$ cat src/rtl/jtag_tap_multi.sv
// Parametrised IEEE 1149.1 TAP with internal IDCODE/BYPASS and NumDr external DR channels.
// Define JTAG_TAP_USERCODE_EN to add a 32-bit USERCODE DR decoded at UserCodeIr.
module jtag_tap_multi #(
   parameter int unsigned         IrLength       = 5,
   parameter logic [31:0]         IdCodeValue    = 32'h00000001,
   parameter logic [IrLength-1:0] IrCaptureValue = 'b00101,
   parameter int unsigned         NumDr          = 2,
   parameter int unsigned         DrIrBase       = 'h10,
   parameter logic [31:0]         UserCodeValue  = 32'h00000000,
   parameter int unsigned         UserCodeIr     = 'h1e
) (
   input  logic                tck_i,
   input  logic                trst_ni,
   input  logic                tms_i,
   input  logic                td_i,
   output logic                td_o,
   output logic                tdo_oe_o,
   output logic                tck_o,
   output logic                tdi_o,
   output logic                capture_o,
   output logic                shift_o,
   output logic                update_o,
   output logic                dmi_clear_o,
   output logic [NumDr-1:0]    dr_select_o,
   input  logic [NumDr-1:0]    dr_tdo_i,
   output logic [IrLength-1:0] ir_o,
   output logic [3:0]          tap_state_o
);

   typedef enum logic [3:0] {
      TestLogicReset = 4'd0,  RunTestIdle = 4'd1,  SelectDrScan = 4'd2,  CaptureDr = 4'd3,
      ShiftDr        = 4'd4,  Exit1Dr     = 4'd5,  PauseDr      = 4'd6,  Exit2Dr   = 4'd7,
      UpdateDr       = 4'd8,  SelectIrScan = 4'd9, CaptureIr    = 4'd10, ShiftIr   = 4'd11,
      Exit1Ir        = 4'd12, PauseIr     = 4'd13, Exit2Ir      = 4'd14, UpdateIr  = 4'd15
   } tap_state_e;

   localparam logic [IrLength-1:0] IrIdcode  = IrLength'(1);
   localparam logic [IrLength-1:0] IrCapture = (IrCaptureValue & ~IrLength'(3)) | IrLength'(1);
   localparam int unsigned         IrAllOnes = (1 << IrLength) - 1;

   if (IrLength < 2 || IrLength > 8) begin : g_err_irlen
      $error("jtag_tap_multi: IrLength out of range 2..8");
   end
   if (NumDr < 1 || NumDr > 8) begin : g_err_numdr
      $error("jtag_tap_multi: NumDr out of range 1..8");
   end
   if (IdCodeValue[0] != 1'b1) begin : g_err_idcode
      $error("jtag_tap_multi: IdCodeValue bit 0 must be 1");
   end
   for (genvar i = 0; i < NumDr; i++) begin : g_chk
      localparam int unsigned Code = DrIrBase + i;
      if (Code == 0 || Code == 1 || Code >= IrAllOnes) begin : g_err_rsvd
         $error("jtag_tap_multi: external DR code collides with reserved code or overflows IR");
      end
`ifdef JTAG_TAP_USERCODE_EN
      if (Code == UserCodeIr) begin : g_err_user
         $error("jtag_tap_multi: external DR code collides with UserCodeIr");
      end
`endif
   end

   tap_state_e             state_q, state_d;
   logic [IrLength-1:0]    ir_q, ir_sr_q;
   logic [31:0]            idcode_q;
   logic                   bypass_q;
   logic [NumDr-1:0]       dr_sel;
   logic                   idcode_sel, bypass_sel, tdo_mux, tlr;

   always_ff @(posedge tck_i or negedge trst_ni) begin
      if (!trst_ni) state_q <= TestLogicReset;
      else          state_q <= state_d;
   end

   always_comb begin
      state_d = state_q;
      unique case (state_q)
         TestLogicReset: state_d = tms_i ? TestLogicReset : RunTestIdle;
         RunTestIdle:    state_d = tms_i ? SelectDrScan   : RunTestIdle;
         SelectDrScan:   state_d = tms_i ? SelectIrScan   : CaptureDr;
         CaptureDr:      state_d = tms_i ? Exit1Dr        : ShiftDr;
         ShiftDr:        state_d = tms_i ? Exit1Dr        : ShiftDr;
         Exit1Dr:        state_d = tms_i ? UpdateDr       : PauseDr;
         PauseDr:        state_d = tms_i ? Exit2Dr        : PauseDr;
         Exit2Dr:        state_d = tms_i ? UpdateDr       : ShiftDr;
         UpdateDr:       state_d = tms_i ? SelectDrScan   : RunTestIdle;
         SelectIrScan:   state_d = tms_i ? TestLogicReset : CaptureIr;
         CaptureIr:      state_d = tms_i ? Exit1Ir        : ShiftIr;
         ShiftIr:        state_d = tms_i ? Exit1Ir        : ShiftIr;
         Exit1Ir:        state_d = tms_i ? UpdateIr       : PauseIr;
         PauseIr:        state_d = tms_i ? Exit2Ir        : PauseIr;
         Exit2Ir:        state_d = tms_i ? UpdateIr       : ShiftIr;
         UpdateIr:       state_d = tms_i ? SelectDrScan   : RunTestIdle;
         default:        state_d = TestLogicReset;
      endcase
   end

   // Registers are cleared on the edge that lands in TestLogicReset as well as while
   // sitting there, so decode is already clean the first cycle the TAP is in reset.
   assign tlr = (state_q == TestLogicReset) || (state_d == TestLogicReset);

   always_ff @(posedge tck_i or negedge trst_ni) begin
      if (!trst_ni) begin
         ir_q    <= IrIdcode;
         ir_sr_q <= '0;
      end else if (tlr) begin
         ir_q    <= IrIdcode;
         ir_sr_q <= '0;
      end else begin
         case (state_q)
            CaptureIr: ir_sr_q <= IrCapture;
            ShiftIr:   ir_sr_q <= {td_i, ir_sr_q[IrLength-1:1]};
            UpdateIr:  ir_q    <= ir_sr_q;
            default: ;
         endcase
      end
   end

   always_comb begin
      dr_sel = '0;
      for (int unsigned i = 0; i < NumDr; i++)
         if (ir_q == IrLength'(DrIrBase + i)) dr_sel[i] = 1'b1;
   end

   assign idcode_sel = (ir_q == IrIdcode);

`ifdef JTAG_TAP_USERCODE_EN
   logic        usercode_sel;
   logic [31:0] usercode_q;
   assign usercode_sel = (ir_q == IrLength'(UserCodeIr));
   assign bypass_sel   = !idcode_sel && !usercode_sel && !(|dr_sel);

   always_ff @(posedge tck_i or negedge trst_ni) begin
      if (!trst_ni)                                   usercode_q <= UserCodeValue;
      else if (tlr)                                   usercode_q <= UserCodeValue;
      else if (usercode_sel && state_q == CaptureDr)  usercode_q <= UserCodeValue;
      else if (usercode_sel && state_q == ShiftDr)    usercode_q <= {td_i, usercode_q[31:1]};
   end
`else
   logic unused_usercode;
   assign unused_usercode = ^{UserCodeValue, 32'(UserCodeIr)};
   assign bypass_sel      = !idcode_sel && !(|dr_sel);
`endif

   always_ff @(posedge tck_i or negedge trst_ni) begin
      if (!trst_ni) begin
         idcode_q <= IdCodeValue;
         bypass_q <= 1'b0;
      end else if (tlr) begin
         idcode_q <= IdCodeValue;
         bypass_q <= 1'b0;
      end else begin
         if (idcode_sel && state_q == CaptureDr) idcode_q <= IdCodeValue;
         if (idcode_sel && state_q == ShiftDr)   idcode_q <= {td_i, idcode_q[31:1]};
         if (bypass_sel && state_q == CaptureDr) bypass_q <= 1'b0;
         if (bypass_sel && state_q == ShiftDr)   bypass_q <= td_i;
      end
   end

   always_comb begin
      tdo_mux = bypass_q;
      if (state_q == ShiftIr)  tdo_mux = ir_sr_q[0];
      else if (idcode_sel)     tdo_mux = idcode_q[0];
`ifdef JTAG_TAP_USERCODE_EN
      else if (usercode_sel)   tdo_mux = usercode_q[0];
`endif
      else if (|dr_sel)        tdo_mux = |(dr_sel & dr_tdo_i);
   end

   always_ff @(posedge tck_i or negedge trst_ni) begin
      if (!trst_ni) begin
         td_o     <= 1'b0;
         tdo_oe_o <= 1'b0;
      end else begin
         td_o     <= tdo_mux;
         tdo_oe_o <= (state_q == ShiftIr) || (state_q == ShiftDr);
      end
   end

   assign tck_o       = tck_i;
   assign tdi_o       = td_i;
   assign capture_o   = (state_q == CaptureDr);
   assign shift_o     = (state_q == ShiftDr);
   assign update_o    = (state_q == UpdateDr);
   assign dmi_clear_o = (state_q == TestLogicReset);
   assign dr_select_o = dr_sel;
   assign ir_o        = ir_q;
   assign tap_state_o = state_q;

endmodule
$ cat config.mk
export PLATFORM = asap7
export DESIGN_NAME = jtag_tap_multi
export DESIGN_NICKNAME = d
export VERILOG_FILES = /design/src/rtl/jtag_tap_multi.sv
export SDC_FILE = /design/constraint.sdc
export NUM_CORES = 1
export LEC_CHECK = 0
export BUFFER_PORTS_ARGS = -buffer_cell BUFx2_ASAP7_75t_R
export CELL_PAD_IN_SITES_DETAIL_PLACEMENT = 0
export CELL_PAD_IN_SITES_GLOBAL_PLACEMENT = 1
export CORE_MARGIN = 1.5
export CORE_UTILIZATION = 44
export CORNER = TC
export CTS_CLUSTER_SIZE = 25
export DETAILED_ROUTE_END_ITERATION = 10
export HOLD_SLACK_MARGIN = 15.0
export PLACE_DENSITY = 0.78
export SLEW_MARGIN = 20
export SYNTH_ARGS = -nofsm -noshare
export SYNTH_HDL_FRONTEND = slang
export SYNTH_SLANG_ARGS = --single-unit
$ cat constraint.sdc
# times in ps, capacitances in fF
create_clock -name tck_i -period 229 [get_ports tck_i]
set_clock_uncertainty 5 [all_clocks]
set_input_delay 22.9 -clock tck_i [delete_from_list [all_inputs] [get_ports tck_i]]
set_output_delay 22.9 -clock tck_i [all_outputs]
set_load 5 [all_outputs]
Yosys cells after proc, flatten, opt, wreduce, memory -nomap -nowiden
Cells that the tools add are included.

$add $sub $neg: 0. Multiply operators: 0. Divide/modulo/power cells: 0. Magnitude comparators: 0. Equal/unequal tests: 18. Shift-type cells: 0. Muxes and demuxes: 28. Bitwise logic cells: 1. Reduce and logical (&&, ||, !) cells: 20.

Operators by type and width (count): two-way mux 32 bit (3); case mux 4 bit (12 select lines) (1); equality test 4 bit, second input constant (8); equality test 4 x 3 -> 1 bit, second input constant (4); two-way mux 4 bit (4); two-way mux 5 bit (3); two-way mux 1 bit (11); equality test 5 bit, second input constant (2); case mux 5 bit (2 select lines) (1); nonzero test 3 bit (3); equality test 4 x 2 -> 1 bit, second input constant (2); zero test 4 bit (2); OR reduction 2 bit (4); two-way mux 2 bit (3); two-way mux 3 bit (2); equality test 5 x 1 -> 1 bit, second input constant (1); logical AND 1 bit (5); equality test 4 x 1 -> 1 bit, second input constant (1); OR reduction 3 bit (1); bitwise AND 2 bit (1); zero test 1 bit (2); logical OR 1 bit (2); nonzero test 2 bit (1).

Bits in registers: 49. Latch bits: 0. Bits in writable memories: 0. Bits in read-only memories: 0. Input port bits: 6. Output and inout bits: 19. Logic and storage cells: 74. Memories kept: 0.

Depth between registers and ports, before layout
Gate-level depths: netlist (run 1).

Depth after elaboration: 9. Gate-level depth with buffers: 6.

==> impl_results.md, run 1 <==
* DR pass1 iterations at 4
* CP Class: reg -> reg
* P_leak at ~0.045 µW
* Largest net degree at the start of global routing at 28
* Startpoint types: flop
* CTS Root Cell: BUFx2
* Num rows at 32
* Routed Antenna Nets at 0
* Vias per cell at around 6.4
* NetSw at about 550 µW
* # diodes at 0
* Worst hold-check path type: in -> reg
* Initial Utilization at 45.77%
* CP Max Fanout at 8
* Sequential group share of total power at 19.0%
* Synth unique cells at 32
* CTS Buf Count at 5
* Worst Tran Pin Value at 106.9 ps
* Yosys top cell by area: DFFASRHQNx1
* Synth warn at 1
* Worst Path Required at 267 ps
* Die Y at approximately 12 µm
* Gr ovfl total at 0
* Final hold vios at 0
* Critical Path AT at 309 ps
* Filler instances at about 390
* DRC at 0
* CP max stage cell: DFFASRHQNx1
* VDD IR max at 0.007580 V
* Vias in the first global route at 2525
* Clock Path Buffers at 2
* Overall power at 1322 µW
* Pwr Density at 25920 nW/µm²
* Crit share post-route at 118.7%
* Switching Share at 41.35%
* Post-DP HPWL at 441.2 µm
* Logic pwr share at 69.8%
* Post-synthesis register bit count at 49
* Mapped Cells at 234
* Vias at 2845
* Drt total wl at about 780 µm
* Status: finished with violations
* RSZ-0062 raised after global routing: true
* Max Freq at 3678 MHz
* First-pass GRT wire length at 1218 µm
* Synth Cell Area at approximately 35 µm²
* Area Overhead vs Synth at 45.59%
* Synth top area share at a little over half
* Die Wd at 11.92 µm
* Placed cell area at roughly 42 µm²
* Core Area at between 70 and 80 µm²
* Int Pwr at 775.1 µW
* TritonCTS clock tree: built
* Setup TNS at -1963 ps
* Worst skew pair latency at 60 ps
* Port-buffer cells at 24
* Worst-path cell chain: BUFx3, BUFx6f, BUFx3, NAND2x1, AO21x2, BUFx6f, AO32x1
* Final Max Tran Viols at 0
* Setup WS post-layout at -42.90 ps
* CP max stage delay at 73 ps
* Crit end category: flop
* Max_slew headroom at 66.60%
* Number of max-cap violations at 0
* Synth top area cells: DFFASRHQNx1, AO32x1, INVx1
* H-Tree Depth at 2
* Period minus WS final at 271.9 ps
* Clock share of power at ~11%
* Synth Flop Type: DFFASRHQNx1
* Die area at ~140 µm²
* GP Congestion at 0.5047
* Cell area after layout at 50.99 µm²
* Failing checks: setup timing
* Nets@finish at 388
* GRT Util Overall at 6.726%
* Clock slew at reported path FFs at 50 ps
* Share of cells above drive strength 1 at 41.51%
* DRT iter0 DRCs at 96
* Final Setup Violations at 59
* Post-synthesis sequential area ratio at around 53%
* Top Ports at 25
* Syn avg cell area at 0.1497 µm²
* Mean routed wirelength per cell at 1.736 µm
* Async SR Flop Fraction at 100.0%
[cells in the mapped netlist, types with 2 or more instances]
cell	count
BUFx3	5
OA21x2	6
INVx4	2
AND4x1	5
INVx3	2
AO21x1	9
OA211x2	8
BUFx6f	6
DFFASRHQNx1	49
INVx1	50
OR3x1	5
XOR2x2	2
BUFx2	9
NAND2x1	9
OAI21x1	2
AND3x1	6
AO32x1	36
NOR2x1	7
AND2x2	3
[cells in the final DEF, fill, tap and decap left out, types with 5 or more instances in the layout]
master        n
DFFASRHQNx1  49
OA211x2       8
NOR2x1        6
OA21x2        6
TIEHIx1      49
NAND2x1       8
INVx3         6
AND2x4        6
BUFx3        45
OR3x1         5
BUFx6f       36
AO21x1        8
INVx1        45
AO32x1       36
BUFx2        29
[flip-flops by register name, summed over array words and instances, names as in the netlist]
| name | flops |
|---|---|
| ir_sr_q | 5 |
| ir_o | 5 |
| bypass_q | 1 |
| tdo_oe_o | 1 |
| td_o | 1 |
| idcode_q | 32 |
| tap_state_o | 4 |
[logic make-up after synthesis]
group,Yosys count,synth area share (%)
buf+inv,74,12.78
xor+xnor,2,0.9159
compound gates,67,21.86
other cells,1,0.1249
flops,49,53.04
simple gates,41,11.28
[power by group through the flow]
stage	registers (µW)	logic [µW]	clock network, µW
floorplan	275	463	15.4
global placement	264	603	15.4
detailed placement	264	604	15.4
CTS	252	830	149
global route	252	959	157
finish	251	922	149
[worst max-delay path: cells and delay by family, from the launching register on]
kind | cells | cell delay [ps]
flip-flops | 1 | 73
AO/OA/AOI/OAI | 2 | 67
buffers and inverters | 4 | 92
AND/OR/NAND/NOR | 1 | 14
[timing repair]
item / CTS / global route
pin swaps: 9 / 12
cloned: 9 / 2
endpoints found under the setup margin: 55 / 61
setup buffers: 18 / 19
hold buffers: 15 / 0
gates resized for setup: 77 / 34
hold endpoints to repair: 28 / 0
[cell type report]
type | count | area, µm² | area share [%]
timing repair buffer | 108 | 11.90 | 23.33
sequential | 49 | 18.57 | 36.43
multi-input combinational | 114 | 13.03 | 25.56
inverter | 54 | 2.639 | 5.176
tap | 64 | 1.866 | 3.660
clock buffer | 7 | 0.6269 | 1.230
clock inverter | 2 | 0.2041 | 0.4003
tie | 49 | 2.143 | 4.204
[stage by stage]
step | setup slack (ps) | hold WS (ps) | cells | util [%]
2_1_floorplan | -26.19 | -8.768 | 282 | -
3_3_place_gp | -12.77 | 39.29 | 384 | 55.09
3_5_place_dp | -12.62 | 40.14 | 384 | 55.09
4_1_cts | -58.04 | 22.57 | 434 | 63.76
5_1_grt | -50.31 | 22.44 | 447 | 66.63
6_report | -42.90 | 22.22 | 447 | 66.63
[final timing paths]
kind                                      from           end  slack [ps]  cells after the start
worst max register to register  tap_state_o[3]  idcode_q[26]         -43                      7
worst min register to register      ir_sr_q[0]          td_o          50                      1
worst min-delay path               dr_tdo_i[1]          td_o          22                      6
max in group asynchronous              trst_ni   idcode_q[0]         128                      5
worst max-delay path            tap_state_o[3]  idcode_q[26]         -43                      7
min in group asynchronous              trst_ni    ir_sr_q[4]          27                      5
[metal layers]
metal | vias up | GRT usage, % | routed length (µm)
M7 | - | 0 | 0
M1 | 1061 | - | -
M5 | 0 | 1.571 | 16
M6 | 0 | 0 | 0
M2 | 1565 | 15.19 | 268
M4 | 23 | 1.928 | 95
M3 | 196 | 13.95 | 397
(Power assumes the default switching activity.)
==> run 2, diff against run 1 <==
==> constraint.sdc (replaced) <==
# times in ps, capacitances in fF
create_clock -name tck_i -period 229 [get_ports tck_i]
set_clock_uncertainty 5 [all_clocks]
set_input_delay 11.45 -clock tck_i [delete_from_list [all_inputs] [get_ports tck_i]]
set_output_delay 11.45 -clock tck_i [all_outputs]
set_load 5 [all_outputs]
==> impl_results.md, run 2 (same netlist as run 1, synthesis figures left out) <==
* Status: finished with violations
* Failing checks: setup timing
* Filler instances at 388 (unchanged)
* CP Class: reg -> out
* Worst Tran Pin Value at 104.9 ps (-1.974 ps)
* Logic pwr share at 65.0% (-4.8 points)
* Final Max Tran Viols at 0 (unchanged)
* Routed Antenna Nets at 0 (unchanged)
* Clock share of power at 14.6% (+3.4 points)
* Mean routed wirelength per cell at 1.685 µm (-2.9%)
* Vias at 2806 (-1.4%)
* Top Ports at 25 (unchanged)
* Core Area at 76.52 µm² (unchanged)
* Int Pwr at 722.9 µW (-6.7%)
* Max reg flops at 32 (unchanged)
* Vias per cell at 6.406 (+0.66%)
* Crit share post-route at 114.4% (-4.3 points)
* Worst skew pair latency at 59 ps (about the same)
* Largest net degree at the start of global routing at 32 (+14%)
* Top reg by flops: idcode_q
* Gr ovfl total at 0 (unchanged)
* Die Wd at 11.92 µm (unchanged)
* Worst Path Required at 213 ps (-54 ps)
* Sequential cell area at 18.57 µm² (unchanged)
* Initial Utilization at 45.77% (unchanged)
* CP Max Fanout at 3 (-5)
* Number of max-cap violations at 0 (unchanged)
* Pwr Density at 25220 nW/µm² (-2.7%)
* Startpoint types: flop
* Die Y at 11.92 µm (unchanged)
* Clock slew at reported path FFs at 48 ps (-2 ps)
* Cell area after layout at 48.93 µm² (-4.0%)
* DRC at 0 (unchanged)
* CTS Buf Count at 5 (unchanged)
* TritonCTS clock tree: built
* P_leak at 0.04018 µW (-10%)
* Sequential group share of total power at 20.4% (+1.4 points)
* Critical Path AT at 246 ps (-64 ps)
* Worst hold-check path type: in -> reg
* First-pass GRT wire length at 1216 µm (-0.16%)
* Most frequent cells in the layout: DFFASRHQNx1, TIEHIx1, INVx1, BUFx3
* Final hold vios at 0 (unchanged)
* Max Freq at 3816 MHz (+3.8%)
* H-Tree Depth at 2 (unchanged)
* Final Setup Violations at 51 (-14%)
* Core Util, Final at 63.95% (-2.7 points)
* Period minus WS final at 262.0 ps (-9.861 ps)
* NetSw at 510.9 µW (-6.5%)
* Post-DP HPWL at 470.3 µm (+6.6%)
* RSZ-0062 raised after global routing: true
* Port-buffer cells at 24 (unchanged)
* # diodes at 0 (unchanged)
* CTS Root Cell: BUFx2
* GP Congestion at 0.5107 (+1.2%)
* Vias in the first global route at 2563 (+1.5%)
* Nets@finish at 379 (-2.3%)
* Setup TNS at -1315 ps (+647.9 ps)
* Crit end category: output port
* DR pass1 iterations at 4 (unchanged)
* DRT iter0 DRCs at 130 (+35%)
* VDD IR max at 0.006299 V (-17%)
* Place WS at -14.49 ps (-1.875 ps)
* Multi-input logic area at 12.55 µm² (-3.7%)
* Clock Path Buffers at 2 (unchanged)
* Placed cell area at 42.18 µm² (about the same)
* Max_slew headroom at 67.21% (+0.62 points)
* Drt total wl at 738 µm (-4.9%)
* Die area at 142.1 µm² (unchanged)
* GRT Util Overall at 6.712% (-0.013 points)
* Switching Share at 41.41% (+0.061 points)
* Setup WS post-layout at -33.04 ps (+9.861 ps)
* Share of cells above drive strength 1 at 40.11% (-1.4 points)
* Num rows at 32 (unchanged)
* Area Overhead vs Synth at 39.72%
[run 2: changes by cell type in the layout (fill, tap and decap cells not counted), moves of 2 or more]
cell,change
BUFx6f,-10
BUFx2,+7
BUFx12f,-4
BUFx4f,+4
AND2x4,-3
INVx2,+3
INVx3,-3
BUFx3,-2
[run 2: worst paths after layout]
| path | depth (start not counted) | from | slack, ps | to |
|---|---|---|---|---|
| setup / recovery | 5 | tap_state_o[0] | -33 | capture_o |
| hold / removal | 6 | dr_tdo_i[0] | 17 | td_o |
| setup reg to reg | 7 | tap_state_o[3] | -32 | ir_o[4] |
| hold reg to reg | 1 | ir_sr_q[0] | 51 | td_o |
| max in group asynchronous | 5 | trst_ni | 138 | idcode_q[0] |
| min in group asynchronous | 5 | trst_ni | 19 | ir_sr_q[2] |
[run 2: timing repair]
action,4_1_cts,5_1_grt
gates cloned,6,0
setup buffers,17,5
pin swaps,18,16
resized for setup,41,28
hold buffers,18,0
setup endpoints to repair,52,59
hold endpoints to repair,57,0
[run 2: critical path, cell delays in order (launching register included)]
cell         delay, ps
DFFASRHQNx1         79
BUFx6f              27
INVx4                7
AND4x1              32
BUFx3               22
BUFx6f              19
[run 2: through the flow]
step                instances  hold WS [ps]  total power, µW
global placement          385         27.89            881.5
finish                    438         17.40             1234
detailed placement        385         27.86            885.6
floorplan                 282        -20.22            753.9
CTS                       433         17.59             1178
global route              438         18.34             1279
[run 2: final cells by class]
cell class              count  area share, %
clock buffers               8          2.026
repair buffers            102          20.62
inverters                  54          5.304
clock inverters             1         0.2384
well taps                  64          3.814
tie cells                  49          4.380
multi-input cells         111          25.66
flip-flops and latches     49          37.96
[run 2: power groups by stage]
stage | combinational [µW] | sequential (µW) | clock [µW]
3_3_place_gp | 603 | 264 | 15.4
5_1_grt | 836 | 254 | 189
2_1_floorplan | 463 | 275 | 15.4
4_1_cts | 746 | 251 | 181
6_report | 802 | 252 | 180
3_5_place_dp | 605 | 265 | 15.4
[run 2: layer usage]
layer  part of all wire (%)  track usage (%)  vias to the layer above  wire length [µm]
M4                       10            2.216                       19                74
M2                       35            14.60                     1577               260
M3                       53            14.41                      170               390
M7                        0                0                        -                 0
M5                      1.8            1.245                        0                13
M1                        -                -                     1040                 -
M6                        0                0                        0                 0
==> run 3, diff against run 2 <==
--- a/config.mk
+++ b/config.mk
@@ -15,7 +15,9 @@
 export DETAILED_ROUTE_END_ITERATION = 10
 export HOLD_SLACK_MARGIN = 15.0
 export PLACE_DENSITY = 0.78
+export SETUP_SLACK_MARGIN = 10.0
 export SLEW_MARGIN = 20
 export SYNTH_ARGS = -nofsm -noshare
 export SYNTH_HDL_FRONTEND = slang
 export SYNTH_SLANG_ARGS = --single-unit
+export TNS_END_PERCENT = 30
==> impl_results.md, run 3 (same netlist as run 1, synthesis figures left out) <==
* Status: finished with violations
* Failing checks: setup timing
* Vias at 2655 (-5.4%)
* CP Class: reg -> out
* Die area at 142.1 µm² (unchanged)
* NetSw at 511.3 µW (about the same)
* H-Tree Depth at 2 (unchanged)
* Pwr Density at 24780 nW/µm² (-1.7%)
* Logic pwr share at 67.5% (+2.5 points)
* # diodes at 0 (unchanged)
* Vias in the first global route at 2564 (+0.039%)
* Filler instances at 404 (+4.1%)
* Nets@finish at 376 (-0.79%)
* Num rows at 32 (unchanged)
* Final Max Tran Viols at 0 (unchanged)
* Mean routed wirelength per cell at 1.611 µm (-4.4%)
* CTS Root Cell: BUFx2
* P_leak at 0.03975 µW (-1.1%)
* Clock slew at reported path FFs at 51 ps (+3 ps)
* Routed Antenna Nets at 0 (unchanged)
* Max Freq at 3778 MHz (-1.0%)
* CTS Buf Count at 5 (unchanged)
* Core Util, Final at 63.61% (-0.34 points)
* Int Pwr at 694.8 µW (-3.9%)
* Final Setup Violations at 51 (unchanged)
* Number of max-cap violations at 0 (unchanged)
* Clock share of power at 11.5% (-3.1 points)
* Gr ovfl total at 0 (unchanged)
* Worst hold-check path type: in -> reg
* GP Congestion at 0.5333 (+4.4%)
* DRT iter0 DRCs at 140 (+7.7%)
* Port-buffer cells at 24 (unchanged)
* Most frequent cells in the layout: DFFASRHQNx1, TIEHIx1, INVx1, BUFx3, AO32x1
* DRC at 0 (unchanged)
* Sequential group share of total power at 21.0% (+0.6 points)
* Post-DP HPWL at 442.4 µm (-5.9%)
* Final hold vios at 0 (unchanged)
* Place WS at -10.21 ps (+4.289 ps)
* Critical Path AT at 248 ps (+3 ps)
* Worst Tran Pin Value at 91.05 ps (-13.87 ps)
* Drt total wl at 701 µm (-5.0%)
* Die Y at 11.92 µm (unchanged)
* Switching Share at 42.39% (+0.99 points)
* GRT Util Overall at 6.192% (-0.52 points)
* Area Overhead vs Synth at 38.97%
* TritonCTS clock tree: built
* First-pass GRT wire length at 1151 µm (-5.3%)
* Clock Path Buffers at 2 (unchanged)
* Die Wd at 11.92 µm (unchanged)
* Share of cells above drive strength 1 at 38.54% (-1.6 points)
* Crit end category: output port
* Setup WS post-layout at -35.68 ps (-2.641 ps)
* Crit share post-route at 115.6% (+1.2 points)
* VDD IR max at 0.007124 V (+13%)
* Vias per cell at 6.103 (-4.7%)
* Worst Path Required at 213 ps (about the same)
* Top Ports at 25 (unchanged)
* Startpoint types: flop
* Initial Utilization at 45.77% (unchanged)
* RSZ-0062 raised after global routing: true
* Core Area at 76.52 µm² (unchanged)
* Max_slew headroom at 71.55% (+4.3 points)
* DR pass1 iterations at 4 (unchanged)
* Top reg by flops: idcode_q
* Period minus WS final at 264.7 ps (+2.640 ps)
* Max reg flops at 32 (unchanged)
* CP Max Fanout at 3 (unchanged)
* Largest net degree at the start of global routing at 32 (unchanged)
* Worst skew pair latency at 61 ps (+2 ps)
==> run 3: cell count changes in the layout (fill, tap and decap cells not counted), moves of 2 or more <==
cell and change:
BUFx3 -5, BUFx6f +5, INVx2 -4, AND3x1 +3
INVx3 +3, AND2x4 -2, AND3x4 -2, BUFx2 -2
BUFx4f -2
==> run 3: worst paths after layout <==
path	startpoint	endpoint	slack (ps)	cells past startpoint
worst max-delay path	tap_state_o[2]	capture_o	-36	4
worst min-delay path	dr_tdo_i[0]	td_o	20	6
worst max register to register	tap_state_o[2]	idcode_q[9]	-34	6
worst min register to register	ir_sr_q[0]	td_o	49	1
max in group asynchronous	trst_ni	idcode_q[29]	106	7
min in group asynchronous	trst_ni	ir_sr_q[3]	24	6
==> run 3: final cells by class <==
type	instances	area, µm²	area share, %
Clock inverter	3	0.5103	1.049
Tap cell	64	1.866	3.835
Clock buffer	6	0.4374	0.8987
Tie cell	49	2.143	4.404
Sequential cell	49	18.57	38.17
Multi-Input combinational cell	110	12.10	24.87
Inverter	54	2.654	5.452
Timing Repair Buffer	100	10.38	21.33
==> run 3: worst max-delay path, cell delays in order, from the launching register on <==
cell,delay (ps)
DFFASRHQNx1,86
BUFx3,28
AND4x1,33
BUFx3,22
BUFx6f,18
==> run 3: what timing repair did <==
action | CTS | global route
setup buffers | 20 | 2
endpoints found under the hold margin | 57 | 1
hold buffers | 17 | 1
resized for setup | 48 | 30
pin swaps | 7 | 7
endpoints found under the setup margin | 57 | 63
cloned | 3 | 4
==> run 3: layer usage <==
metal  global-route usage [%]  routed length, µm  up-vias  share of wire [%]
M2                      12.52                244     1461                 35
M3                      14.08                388      137                 55
M6                          0                  0        0                  0
M7                          0                  0        -                  0
M1                          -                  -     1033                  -
M5                      1.156                 15        0                2.1
M4                      2.043                 53       24                7.6
==> run 3: per-stage QoR <==
stage               area (µm²)  cells  hold WS, ps  TNS (ps)  total power (µW)
finish                   48.67    435        20.26     -1490              1206
global route             48.67    435        20.27     -1802              1254
CTS                      47.20    428        15.11     -1102              1141
detailed placement       41.92    380        22.19    -262.3             883.0
global placement         41.92    380        21.66    -234.1             880.8
floorplan                37.37    282       -20.22    -993.3             750.1
==> run 3: power groups by stage <==
stage / registers (µW) / clock network (µW) / logic [µW]
after floorplan: 275 / 15.4 / 460
after global placement: 264 / 15.4 / 601
after detailed placement: 265 / 15.4 / 603
after CTS: 253 / 140 / 748
after global routing: 256 / 148 / 850
final: 254 / 139 / 814
